--- src/rtl/io_slave_fabric.sv ---
// I/O slave fabric: decodes CPU I/O and INTA cycles onto NUM_SLAVES address windows,
// inserts per-slave wait states, handshakes on slave_ready with a timeout, and returns read data.
module io_slave_fabric #(
  parameter int unsigned           NUM_SLAVES = 4,
  parameter int unsigned           DATA_WIDTH = 8,
  parameter int unsigned           ADDR_WIDTH = 10,
  parameter int unsigned           WAIT_WIDTH = 4,
  parameter int unsigned           TIMEOUT    = 63,
  parameter int unsigned           INTA_SLAVE = 0,
  parameter logic [DATA_WIDTH-1:0] FILL       = 'hFF
) (
  input  logic                             clock,
  input  logic                             reset,
  input  logic                             cpu_clock_negedge,
  input  logic [19:0]                      ADDRESS,
  input  logic                             IOR_N,
  input  logic                             IOW_N,
  input  logic                             INTA_N,
  input  logic                             DEN_N,
  input  logic [NUM_SLAVES*ADDR_WIDTH-1:0] slave_base,
  input  logic [NUM_SLAVES*ADDR_WIDTH-1:0] slave_mask,
  input  logic [NUM_SLAVES*WAIT_WIDTH-1:0] slave_waits,
  input  logic [NUM_SLAVES-1:0]            slave_ready,
  input  logic [NUM_SLAVES*DATA_WIDTH-1:0] slave_rdata,
  output logic [NUM_SLAVES-1:0]            slave_cs_n,
  output logic [DATA_WIDTH-1:0]            DATA_OUT,
  output logic                             RDY,
  output logic                             bus_error
);

  localparam int unsigned SW = (NUM_SLAVES > 1) ? $clog2(NUM_SLAVES) : 1;
  localparam int unsigned TW = (TIMEOUT > 0) ? $clog2(TIMEOUT + 1) : 1;
  localparam logic [TW-1:0] TMAX = TW'(TIMEOUT);

  localparam logic [1:0] S_IDLE = 2'd0;
  localparam logic [1:0] S_WAIT = 2'd1;
  localparam logic [1:0] S_HOLD = 2'd2;

  logic [1:0]            state;
  logic                  strobe, strobe_q, start, illegal;
  logic                  hit;
  logic [SW-1:0]         sel_d, sel;
  logic                  cyc_read;
  logic [WAIT_WIDTH-1:0] wcnt;
  logic [TW-1:0]         tcnt;
  logic [DATA_WIDTH-1:0] rdata_q;
  logic                  unused_addr;

  logic [ADDR_WIDTH-1:0] base_a  [NUM_SLAVES];
  logic [ADDR_WIDTH-1:0] mask_a  [NUM_SLAVES];
  logic [WAIT_WIDTH-1:0] waits_a [NUM_SLAVES];
  logic [DATA_WIDTH-1:0] rdata_a [NUM_SLAVES];

  assign unused_addr = ^ADDRESS;

  always_comb begin
    for (int unsigned i = 0; i < NUM_SLAVES; i++) begin
      base_a[i]  = slave_base[i*ADDR_WIDTH +: ADDR_WIDTH];
      mask_a[i]  = slave_mask[i*ADDR_WIDTH +: ADDR_WIDTH];
      waits_a[i] = slave_waits[i*WAIT_WIDTH +: WAIT_WIDTH];
      rdata_a[i] = slave_rdata[i*DATA_WIDTH +: DATA_WIDTH];
    end
  end

  assign strobe  = ~IOR_N | ~IOW_N | ~INTA_N;
  assign start   = strobe & ~strobe_q;
  assign illegal = ~IOR_N & ~IOW_N;

  // Simultaneous read and write strobes never select a slave; INTA overrides address decode.
  always_comb begin
    hit   = 1'b0;
    sel_d = '0;
    if (!illegal) begin
      if (!INTA_N) begin
        hit   = 1'b1;
        sel_d = SW'(INTA_SLAVE);
      end else begin
        for (int unsigned i = 0; i < NUM_SLAVES; i++) begin
          if (!hit && ((ADDRESS[ADDR_WIDTH-1:0] & mask_a[i]) == (base_a[i] & mask_a[i]))) begin
            hit   = 1'b1;
            sel_d = SW'(i);
          end
        end
      end
    end
  end

  always_ff @(posedge clock) begin
    if (reset) begin
      state     <= S_IDLE;
      strobe_q  <= 1'b0;
      sel       <= '0;
      cyc_read  <= 1'b0;
      wcnt      <= '0;
      tcnt      <= '0;
      rdata_q   <= FILL;
      bus_error <= 1'b0;
    end else begin
      strobe_q  <= strobe;
      bus_error <= 1'b0;
      case (state)
        S_IDLE: begin
          if (start) begin
            if (illegal) begin
              bus_error <= 1'b1;
            end else if (hit) begin
              state    <= S_WAIT;
              sel      <= sel_d;
              cyc_read <= ~IOR_N | ~INTA_N;
              wcnt     <= waits_a[sel_d];
              tcnt     <= '0;
            end
          end
        end
        S_WAIT: begin
          // Abort wins over completion; completion is checked every clock, counting only on ticks.
          if (!strobe) begin
            state <= S_IDLE;
          end else if (wcnt == '0 && slave_ready[sel]) begin
            state <= S_HOLD;
            if (cyc_read) rdata_q <= rdata_a[sel];
          end else if (tcnt == TMAX) begin
            state     <= S_HOLD;
            bus_error <= 1'b1;
            rdata_q   <= FILL;
          end else if (cpu_clock_negedge) begin
            if (wcnt != '0) wcnt <= wcnt - 1'b1;
            else            tcnt <= tcnt + 1'b1;
          end
        end
        S_HOLD: begin
          if (!strobe) state <= S_IDLE;
        end
        default: state <= S_IDLE;
      endcase
    end
  end

  always_comb begin
    slave_cs_n = '1;
    if (state != S_IDLE) slave_cs_n[sel] = 1'b0;
  end

  assign RDY      = (state != S_WAIT);
  assign DATA_OUT = (state == S_HOLD && !DEN_N && cyc_read) ? rdata_q : FILL;

endmodule
--- config.mk ---
export PLATFORM = asap7
export DESIGN_NAME = io_slave_fabric
export DESIGN_NICKNAME = d
export VERILOG_FILES = /design/src/rtl/io_slave_fabric.sv
export SDC_FILE = /design/constraint.sdc
export NUM_CORES = 1
export LEC_CHECK = 0
export BUFFER_PORTS_ARGS = -buffer_cell BUFx2_ASAP7_75t_R
export CAP_MARGIN = 40
export CELL_PAD_IN_SITES_DETAIL_PLACEMENT = 0
export CELL_PAD_IN_SITES_GLOBAL_PLACEMENT = 1
export CORE_MARGIN = 1.5
export CORE_UTILIZATION = 31
export CORNER = BC
export DETAILED_ROUTE_END_ITERATION = 8
export GPL_ROUTABILITY_DRIVEN = 0
export GPL_TIMING_DRIVEN = 0
export HOLD_SLACK_MARGIN = 5.0
export PLACE_DENSITY = 0.88
export SLEW_MARGIN = 20
export SYNTH_ARGS = -nofsm -noshare
export SYNTH_HDL_FRONTEND = slang
export SYNTH_SLANG_ARGS = --single-unit
--- constraint.sdc ---
# times in ps, capacitances in fF
create_clock -name clock -period 230 [get_ports clock]
set_clock_uncertainty 5 [all_clocks]
set_input_delay 34.5 -clock clock [delete_from_list [all_inputs] [get_ports clock]]
set_output_delay 34.5 -clock clock [all_outputs]
set_load 1 [all_outputs]
Word-level counts from Yosys, hierarchy flattened
Index checks and enable logic that the tools add are counted.
{"block": "totals", "inputBits": 159, "wordCells": 141, "out_inout_bits": 14, "reg_bits": 25}
{"block": "classes", "order_cmp": 4, "n_mux": 64, "eq_ne": 20, "n_addsub": 2, "bitwise_logic": 21, "reduce_logical": 22}
{"cell": "bitwise AND 10 bit", "count": 8}
{"cell": "two-way mux 6 bit", "count": 8}
{"cell": "two-way mux 8 bit", "count": 6}
{"cell": "two-way mux 4 bit", "count": 11}
{"cell": "equality test 10 bit", "count": 4}
{"cell": "two-way mux 2 bit", "count": 11}
{"cell": "!= test 2 bit (second input constant)", "count": 11}
{"cell": "two-way mux 1 bit", "count": 20}
{"cell": "AND reduction 9 bit", "count": 2}
{"cell": "binary-select mux 8 bit (select 2 bit)", "count": 1}
{"cell": "case mux 6 bit (2 select lines)", "count": 1}
{"cell": "binary-select mux 4 bit (select 2 bit)", "count": 1}
{"cell": "case mux 4 bit (2 select lines)", "count": 1}
{"cell": "AND reduction 4 bit", "count": 2}
{"cell": "logical AND 1 bit", "count": 7}
{"cell": "adder 6 x 1 -> 6 bit (second input constant)", "count": 1}
{"cell": "equality test 6 bit (second input constant)", "count": 1}
{"cell": "greater-or-equal comparator 3 bit (second input constant)", "count": 2}
{"cell": "NOT 2 -> 3 bit", "count": 2}
{"cell": "case mux 2 bit (3 select lines)", "count": 1}
{"cell": "nonzero test 2 bit", "count": 3}
{"cell": "NOT 1 bit", "count": 5}
{"cell": "AND reduction 5 bit", "count": 1}
{"cell": "logical NOT 1 bit", "count": 4}
{"cell": "16 further kinds", "count": 19}

Logic depth before layout (Yosys ltp)
Gate-level depths: netlist (run 1).
{"block": "logic_depth", "ltp_word": 28, "ltp_mapped": 10, "ltp_nobuf": 8}

Worst setup path after synthesis (run 1)
OpenSTA, ideal clock, no wires.
{"block": "synth_path", "path_kind": "register to register", "from": "register tcnt[1]", "to": "register wcnt[1]", "t_arrival_ps": 239.7, "path_stages_with_launch": 10, "t_required_ps": 216.0, "period_less_slack_ps": 253.8, "path_slack_ps": -23.8, "n_path_buf": 1, "setup_ps": 9.0, "cell_sequence": "DFFHQNx1 -> OR4x1 -> OR2x2 -> OA211x2 -> OA21x2 -> OA211x2 -> OA21x2 -> BUFx3 -> AND4x1 -> OR3x1"}
{"block": "synth_between", "elab_chain_len": 3}
{"item": "start, declared", "line_no": "45", "rtl": "logic [TW-1:0] tcnt;"}
{"item": "start signal, assigned", "line_no": "128", "rtl": "else tcnt <= tcnt + 1'b1;"}
{"item": "equality test 6 bit", "line_no": "122", "rtl": "end else if (tcnt == TMAX) begin"}
{"item": "!= test 2 bit (no source line)"}
{"item": "AND reduction 9 bit (no source line)"}
{"item": "end signal, assigned", "line_no": "110", "rtl": "wcnt <= waits_a[sel_d];"}
{"item": "end signal, assigned", "line_no": "127", "rtl": "if (wcnt != '0) wcnt <= wcnt - 1'b1;"}
{"item": "end, declared", "line_no": "44", "rtl": "logic [WAIT_WIDTH-1:0] wcnt;"}
Every way passes these cells.
A chain may end at the register's enable or synchronous reset.

Worst setup path in the final report (run 1)
{"block": "layout_path", "from": "register sel[0]", "to": "register rdata_q[4]"}
{"block": "layout_between", "elab_chain_len": 6, "word_cells_on_any_way": 12, "cone_classes": "eq/ne: 1; mux: 7; bitwise: 1; reduce/logical: 3"}
{"item": "start, declared", "line_no": "42", "rtl": "logic [SW-1:0] sel_d, sel;"}
{"item": "start signal, assigned", "line_no": "108", "rtl": "sel <= sel_d;"}
{"item": "NOT 2 -> 3 bit (implied by the code)", "line_no": "121", "rtl": "if (cyc_read) rdata_q <= rdata_a[sel];"}
{"item": "binary-select mux 8 bit (select 2 bit)", "line_no": "121"}
{"item": "two-way mux 8 bit (implied by the code) (2 in series)", "line_no": "121"}
{"item": "two-way mux 8 bit", "line_no": "121"}
{"item": "two-way mux 8 bit", "line_no": "119", "rtl": "end else if (wcnt == '0 && slave_ready[sel]) begin"}
{"item": "end signal, assigned", "line_no": "121"}
{"item": "end, declared", "line_no": "46", "rtl": "logic [DATA_WIDTH-1:0] rdata_q;"}
Several ways; a longest one is shown, not always the timed one. The select of a mux whose other input is x is not followed.

==> out/qor.yml, run 1 <==
timing.final.ws_setup_ps: 0.5206
synth.area.top_cells: "DFFHQNx1, XOR2x2, AO21x1"
grt_start_max_net_pins: 16
worst_pin_slew_ps: 45.21
power_per_cell_area_nw_per_um2: 12500
yosysTopAreaCellShare: 0.1824
synth_cell_types: 34
grt_pass1_vias: 3882
async_flop_share: 0
max-cap-violations: 0
via_count: 3724
drt-initial-drc-count: 59
crit_type: "reg2reg"
setup_viol: 0
post-route-drc-count: 0
netlist_instances: 334
slew_violations: 0
port-buffer-count: 162
slew_headroom: 0.8587
drt_first_pass_iters: 4
ys.flop_type: "DFFHQNx1"
p_leak_nw: 40.28
overflow: 0
clockBufferDepth: 2
vias_per_cell: 6.166
rsz0062_at_grt: "true"
start_kind: "register"
cts_sinks: 25
nets: 682
design_area_um2: 57.11
fmax_mhz: 4358
gr-usage-all-layers: 0.07064
dieWidth_um: 14.35
placed_cell_area_um2: 54.31
drive_above_1_share: 0.6130
dpl_worst_slack_ps: -47.09
yosysWarningCount: 1
wl_um: 1223
dieArea_um2: 206.0
avgRoutedWirePerCell_um: 2.025
worstPathMaxFanout: 6
io_pins: 173
final.min_clock_period_ps: 229.5
syn_avg_cell_area_um2: 0.1197
cts_root_buf: "BUFx4"
area_growth_pct: 42.90
die_h_um: 14.35
htree_levels: 1
worstPathRequired_ps: 268
cts_tree: "built"
synth_top_cell_by_area: "DFFHQNx1"
netlist_area_um2: 39.96
ys_seq_area_frac: 0.1824
coreArea_um2: 125.5
status: "finished clean"
fin_tns_setup_ps: 0
rows: 41
ys_seq_elements: 25
clk_latency_ps: 42
n_antenna_cell: 0
end_kind: "register"
post-route-period-util: 0.9977
min_path_type: "in2reg"
critical_path_arrival_ps: 268
cts.clk_slew.worst_paths_ps: 21
final_core_util: 0.4549
vdd_ir_drop_max_uv: 5468
ant_nets: 0
finalHoldViolations: 0
syn_nets: 493
initial_core_util: 0.3184
grt_pass1_wl_um: 1895
place_inst: 578
cts_buffers: 3
dp_hpwl_um: 1093
stdcell_count: 604
## area by class of cell
class                      instances  area, um^2
multi-input combinational        264       30.12
inverter                          30       1.327
sequential                        25       7.348
clock buffer                       4      0.7436
buffer                            13       1.225
fill                             669       68.42
tap                               82       2.391
timing repair buffer             186       13.95
## synthesized netlist by cell type (2+ instances only)
cell type	instances
AOI22x1	12
INVx1	29
OAI21x1	3
AND2x2	25
NAND2x1	29
XOR2x1	2
AOI221x1	3
OA21x2	19
AO221x1	4
AO22x1	10
OR4x1	3
BUFx2	10
NAND3x1	3
AND4x1	11
OA211x2	11
AND3x1	9
AO21x1	31
NOR2x1	3
AOI211x1	2
OR3x1	19
AOI21x1	8
OA31x2	3
DFFHQNx1	25
OR2x2	10
XOR2x2	39
BUFx3	3
## where the power goes
part	internal, mW	switching [mW]	leakage [nW]
logic	0.221	0.158	35.7
clock network	0.0892	0.0558	0.685
registers	0.180	0.00988	3.94
## kinds of logic after synthesis
logic type | count (synthesis) | share of synthesized area
xor gates and xnor gates | 41 | 0.1653
buffers and inverters | 45 | 0.06421
and+or+nand+nor | 115 | 0.2689
AOI/OAI and AO/OA | 108 | 0.3192
DFF | 25 | 0.1824
## metal layers
metal / track usage / routed length, um
M2: 0.1221 / 391
M3: 0.1389 / 554
M4: 0.05609 / 193
M5: 0.03107 / 84
M6: 0 / 0
M7: 0 / 0
## flip-flops by register name, summed over array words and instances, names as in the netlist
register,flops
tcnt,6
wcnt,4
cyc_read,1
sel,2
strobe_q,1
rdata_q,8
bus_error,1
state,2
## path summary, 6_finish.rpt
path | startpoint | end | slack [ps] | cells past startpoint
worst max-delay path | sel[0]$_SDFFE_PP0P_ | rdata_q[4]$_SDFFE_PP1P_ | 0.5 | 9
worst min-delay path | reset | wcnt[0]$_SDFFE_PP0P_ | 9 | 3
worst max register to register | sel[0]$_SDFFE_PP0P_ | rdata_q[4]$_SDFFE_PP1P_ | 0.5 | 9
worst min register to register | cyc_read$_SDFFE_PP0P_ | cyc_read$_SDFFE_PP0P_ | 40 | 1
## placed cells by master (no fill, tap or decap), types with 11 or more instances in the layout
cell,count
BUFx2,170
XOR2x2,39
AO21x1,31
INVx1,29
NAND2x1,29
AND2x2,25
BUFx3,24
DFFHQNx1,21
OA21x2,19
OR3x1,18
AOI22x1,12
AND4x1,11
OA211x2,11
## through the flow
step	total power, mW	hold slack, ps
6_report	0.7137	9.429
5_1_grt	0.7358	11.19
4_1_cts	0.7072	10.56
3_5_place_dp	0.5538	39.63
3_3_place_gp	0.5497	38.39
2_1_floorplan	0.4582	26.18
## worst max-delay path: stages, from the launching register on
cell      delay [ps]
DFFHQNx2          52
NAND2x1            8
OA211x2           27
OR3x1             26
BUFx6f            15
OA21x2            16
OR3x2             29
BUFx6f            17
OR3x1             20
AO21x1            15
## what timing repair did
item | in CTS | in global routing
hold endpoints to repair | 2 | 0
setup buffers | 12 | 10
pin swaps | 4 | 3
gates cloned | 1 | 0
hold buffers | 1 | 0
endpoints found under the setup margin | 28 | 25
resized for setup | 7 | 0
No activity file was read; power rests on OpenSTA's default activity.
==> inputs of run 2 (changes only) <==
--- a/config.mk
+++ b/config.mk
@@ -10,13 +10,13 @@
 export CELL_PAD_IN_SITES_DETAIL_PLACEMENT = 0
 export CELL_PAD_IN_SITES_GLOBAL_PLACEMENT = 1
 export CORE_MARGIN = 1.5
-export CORE_UTILIZATION = 31
+export CORE_UTILIZATION = 34
 export CORNER = BC
 export DETAILED_ROUTE_END_ITERATION = 8
 export GPL_ROUTABILITY_DRIVEN = 0
 export GPL_TIMING_DRIVEN = 0
 export HOLD_SLACK_MARGIN = 5.0
-export PLACE_DENSITY = 0.88
+export PLACE_DENSITY = 0.91
 export SLEW_MARGIN = 20
 export SYNTH_ARGS = -nofsm -noshare
 export SYNTH_HDL_FRONTEND = slang
==> constraint.sdc (replaced) <==
# times in ps, capacitances in fF
create_clock -name clock -period 213 [get_ports clock]
set_clock_uncertainty 5 [all_clocks]
set_input_delay 31.95 -clock clock [delete_from_list [all_inputs] [get_ports clock]]
set_output_delay 31.95 -clock clock [all_outputs]
set_load 1 [all_outputs]
==> run 2 against run 1 <==
  * The run now ends with negative setup slack unresolved
  * Routed wire length rose by 0.33%
  * Critical path depth did not move
  * Clock power fell by 34%
  * Power rose by 1.1%
  * First-iteration DRC count fell by 42%
  * Die area fell by 7.0%
==> out/qor.yml, run 2 (synthesis gave the netlist of run 1 again) <==
layout_commonest_cell: "BUFx2"
reg2regPathDepth: 9  # unchanged
slowest_stage: "DFFHQNx2"
seq_area_um2: 7.348  # unchanged
multi_input_area_um2: 30.20  # +0.24%
htree_levels: 1  # unchanged
design_area_um2: 57.56  # +0.79%
worstPathRequired_ps: 250  # -18 ps
gr-usage-all-layers: 0.07520  # +0.004560
cts_root_buf: "BUFx4"
crit_type: "reg2reg"
wl_um: 1227  # +0.33%
drt_first_pass_iters: 4  # unchanged
final_core_util: 0.5062  # +0.05122
hold_slack_ps: 9.630  # +0.2006 ps
rows: 39  # -4.9%
grt_pass1_vias: 3941  # +1.5%
area_growth_pct: 44.03
coreArea_um2: 113.7  # -9.4%
mostFrequentLayoutCells: "BUFx2, XOR2x2, AO21x1"
ant_nets: 0  # unchanged
regMostFlops: "rdata_q"
finalHoldViolations: 0  # unchanged
vdd_ir_drop_max_uv: 5839  # +6.8%
slew_violations: 0  # unchanged
dieWidth_um: 13.84  # -3.6%
via_count: 3842  # +3.2%
cp.depth: 9  # unchanged
die_h_um: 13.84  # -3.6%
fillers: 580  # -13%
critical_path.max_stage_delay_ps: 51  # about the same
crit_buf_inv: 2  # unchanged
crit_family: "simple AND/OR/NAND/NOR gates"
setup_viol: 14  # +14
dieArea_um2: 191.6  # -7.0%
dpl_worst_slack_ps: -62.52  # -15.43 ps
end_kind: "register"
post-route-period-util: 1.077  # +0.07945
io_pins: 173  # unchanged
start_kind: "register"
fin_tns_setup_ps: -161.5  # -161.5 ps
place_inst: 574  # -0.69%
fmax_mhz: 4358  # about the same
cts_buffers: 3  # unchanged
final.min_clock_period_ps: 229.4  # -0.03912 ps
grt_start_max_net_pins: 20  # +4
drive_above_1_share: 0.6212  # +0.008127
cp_cell_sequence: "NAND2x1 > OA211x2 > OR3x1 > BUFx6f > OA21x2 > OR3x2 > BUFx6f > OR3x1 > AO21x1"
status: "finished, violations left"
nets: 680  # -0.29%
timing.final.ws_setup_ps: -16.44  # -16.96 ps
n_antenna_cell: 0  # unchanged
initial_core_util: 0.3514  # +0.03306
clk_latency_ps: 41  # about the same
slew_headroom: 0.8278  # -0.03095
overflow: 0  # unchanged
reg_top3: "rdata_q (8), tcnt (6), wcnt (4)"
worst_pin_slew_ps: 55.11  # +9.905 ps
grt_pass1_wl_um: 1902  # +0.37%
min_path_cells: 3  # unchanged
drt-initial-drc-count: 34  # -42%
avgRoutedWirePerCell_um: 2.052  # +1.3%
critical_path_arrival_ps: 267  # about the same
port-buffer-count: 162  # unchanged
cts_sinks: 25  # unchanged
worstPathMaxFanout: 5  # -1
power_per_cell_area_nw_per_um2: 12540  # +0.31%
post-route-drc-count: 0  # unchanged
violations: "negative setup slack"
total_power_mw: 0.7216  # +1.1%
cts_tree: "built"
placed_cell_area_um2: 54.21  # -0.19%
vias_per_cell: 6.425  # +4.2%
rsz0062_at_grt: "true"
min_path_type: "in2reg"
p_leak_nw: 40.93  # +1.6%
max-cap-violations: 0  # unchanged
clockBufferDepth: 2  # unchanged
largest_reg_flops: 8  # unchanged
cts.clk_slew.worst_paths_ps: 21  # about the same
stdcell_count: 598  # -0.99%
dp_hpwl_um: 1059  # -3.1%
-- run 2: power breakdown --
group / total [mW] / internal [mW] / switching, mW
clock: 0.0960 / 0.0401 / 0.0559
sequential: 0.203 / 0.194 / 0.00914
combinational: 0.422 / 0.246 / 0.176
-- run 2: routing by layer --
layer | GRT usage | wire (um)
M2 | 0.1378 | 403
M3 | 0.1413 | 531
M4 | 0.06208 | 210
M5 | 0.03019 | 82
M6 | 0 | 0
M7 | 0 | 0
-- run 2: cell type report --
class | instances | area share
repair buffers | 185 | 0.2558
clock buffers | 4 | 0.006586
well taps | 78 | 0.03951
multi-input cells | 264 | 0.5246
plain buffers | 12 | 0.02153
flip-flops and latches | 25 | 0.1277
inverters | 30 | 0.02432
-- run 2: repair_timing --
| action | 4_1_cts | 5_1_grt |
|---|---|---|
| resized for setup | 39 | 6 |
| gates cloned | 1 | 0 |
| hold endpoints to repair | 2 | 0 |
| setup buffers | 18 | 3 |
| pin swaps | 17 | 1 |
| hold buffers | 1 | 0 |
| setup endpoints to repair | 30 | 31 |
-- run 2: final timing paths --
path / startpoint / to / slack, ps
worst min register to register: cyc_read$_SDFFE_PP0P_ / cyc_read$_SDFFE_PP0P_ / 40
worst max register to register: sel[0]$_SDFFE_PP0P_ / rdata_q[5]$_SDFFE_PP1P_ / -16
worst max-delay path: sel[0]$_SDFFE_PP0P_ / rdata_q[5]$_SDFFE_PP1P_ / -16
worst min-delay path: reset / wcnt[2]$_SDFFE_PP0P_ / 10
-- run 2: tightest hold or removal path, delay by kind of cell --
kind	cells	cell delay, ps
buffers and inverters	2	26
AOI/OAI and AO/OA	1	10
==> inputs of run 3 (changes only) <==
--- a/config.mk
+++ b/config.mk
@@ -12,6 +12,7 @@
 export CORE_MARGIN = 1.5
 export CORE_UTILIZATION = 34
 export CORNER = BC
+export CTS_BUF_LIST = BUFx16f_ASAP7_75t_R
 export DETAILED_ROUTE_END_ITERATION = 8
 export GPL_ROUTABILITY_DRIVEN = 0
 export GPL_TIMING_DRIVEN = 0
==> run 3 against run 2 <==
  * Design area increased by 2.0%
  * Worst setup slack got worse by 0.76 ps
  * The run still ends with negative setup slack unresolved
  * Highest routed layer unchanged
  * Hold slack improved by 2.0 ps
  * Final cell count stayed put
  * Core utilization is 1.0 points higher
  * Register-to-register slack hardly changed
  * Via count is 0.52% lower
  * Maximum frequency decreased by 0.33%
==> out/qor.yml, run 3 (synthesis gave the netlist of run 1 again) <==
status: "finished, violations left"
violations: "negative setup slack"
grt_pass1_vias: 3913  # -0.71%
finalHoldViolations: 0  # unchanged
worstPathRequired_ps: 234  # -17 ps
final.min_clock_period_ps: 230.2  # +0.7647 ps
crit_buf_inv: 2  # unchanged
critical_path_arrival_ps: 251  # -16 ps
fmax_mhz: 4344  # -0.33%
hold_slack_ps: 11.61  # +1.979 ps
fin_tns_setup_ps: -163.8  # -2.357 ps
via_count: 3822  # -0.52%
gr-usage-all-layers: 0.07445  # -0.0007488
cts_root_buf: "BUFx16f"
grt_pass1_wl_um: 1880  # -1.2%
cts_sinks: 25  # unchanged
post-route-drc-count: 0  # unchanged
rsz0062_at_grt: "true"
critical_path.max_stage_delay_ps: 47  # -3 ps
p_leak_nw: 42.05  # +2.7%
dp_hpwl_um: 1059  # unchanged
worstPathMaxFanout: 5  # unchanged
nets: 680  # unchanged
timing.final.ws_setup_ps: -17.21  # -0.7647 ps
power_per_cell_area_nw_per_um2: 14120  # +13%
ant_nets: 0  # unchanged
crit_family: "simple AND/OR/NAND/NOR gates"
dpl_worst_slack_ps: -62.52  # unchanged
drive_above_1_share: 0.6231  # +0.001923
end_kind: "register"
final_core_util: 0.5164  # +0.01026
vias_per_cell: 6.391  # -0.52%
wl_um: 1223  # -0.33%
crit_type: "reg2reg"
start_kind: "register"
clk_latency_ps: 29  # -12 ps
cp_cell_sequence: "NAND2x1 > OA211x2 > OR3x1 > BUFx6f > OA21x2 > OR3x2 > BUFx6f > OR3x1 > AO21x1"
fillers: 575  # -0.86%
drt-initial-drc-count: 32  # -5.9%
htree_levels: 1  # unchanged
coreArea_um2: 113.7  # unchanged
grt_start_max_net_pins: 20  # unchanged
rows: 39  # unchanged
area_growth_pct: 46.95
vdd_ir_drop_max_uv: 8775  # +50%
slew_headroom: 0.8556  # +0.02780
initial_core_util: 0.3514  # unchanged
overflow: 0  # unchanged
slew_violations: 0  # unchanged
largest_reg_flops: 8  # unchanged
setup_viol: 12  # -2
regMostFlops: "rdata_q"
die_h_um: 13.84  # unchanged
post-route-period-util: 1.081  # +0.003590
layout_commonest_cell: "BUFx2"
cts_tree: "built"
total_power_mw: 0.8291  # +15%
clockBufferDepth: 2  # unchanged
max-cap-violations: 0  # unchanged
worst_pin_slew_ps: 46.22  # -8.897 ps
cts.clk_slew.worst_paths_ps: 9  # -12 ps
dieArea_um2: 191.6  # unchanged
min_path_type: "in2reg"
mostFrequentLayoutCells: "BUFx2, XOR2x2, AO21x1"
n_antenna_cell: 0  # unchanged
port-buffer-count: 162  # unchanged
cts_buffers: 3  # unchanged
dieWidth_um: 13.84  # unchanged
slowest_stage: "DFFHQNx2"
avgRoutedWirePerCell_um: 2.045  # -0.33%
drt_first_pass_iters: 4  # unchanged
reg_top3: "rdata_q (8), tcnt (6), wcnt (4)"
io_pins: 173  # unchanged
run 3: changes by cell type in the layout (fill, tap and decap cells not counted), sizes merged:
cell	delta
INV	+1
BUF	-1
run 3: routing by layer:
layer | GRT usage | wire (um) | up-vias
M7 | 0 | 0 | -
M6 | 0 | 0 | 0
M3 | 0.1413 | 537 | 271
M1 | - | - | 1553
M5 | 0.03082 | 80 | 0
M4 | 0.06290 | 207 | 65
M2 | 0.1327 | 398 | 1933
run 3: final timing paths:
path	startpoint	to	cells past startpoint	slack, ps
worst max register to register	sel[0]$_SDFFE_PP0P_	rdata_q[5]$_SDFFE_PP1P_	9	-17
worst max-delay path	sel[0]$_SDFFE_PP0P_	rdata_q[5]$_SDFFE_PP1P_	9	-17
worst min-delay path	reset	wcnt[2]$_SDFFE_PP0P_	2	12
worst min register to register	cyc_read$_SDFFE_PP0P_	cyc_read$_SDFFE_PP0P_	1	40
run 3: report_power, final:
| group | leakage [nW] | internal (mW) | total (mW) | switching (mW) |
|---|---|---|---|---|
| combinational | 37.1 | 0.251 | 0.425 | 0.175 |
| clock | 0.995 | 0.130 | 0.197 | 0.0669 |
| sequential | 3.94 | 0.197 | 0.207 | 0.0100 |
run 3: layout make-up:
class	instances	area, um^2	share of cell area
Multi-Input combinational cell	264	30.28	0.5156
Timing Repair Buffer	186	15.37	0.2617
Sequential cell	25	7.348	0.1251
Tap cell	78	2.274	0.03873
Inverter	30	1.371	0.02334
Buffer	11	1.079	0.01837
Clock buffer	3	0.9623	0.01639
Clock inverter	1	0.04374	0.0007448
run 3: metrics by stage:
stage / std cells / cell area, um^2
final: 598 / 58.73
after global routing: 598 / 58.73
after CTS: 595 / 58.20
after detailed placement: 574 / 54.21
after global placement: 574 / 54.21
after floorplan: 334 / 40.12
run 3: what timing repair did:
item	4_1_cts	5_1_grt
pin swaps	28	7
setup buffers	19	4
setup endpoints to repair	29	28
gates cloned	1	0
hold buffers	0	0
resized for setup	42	8
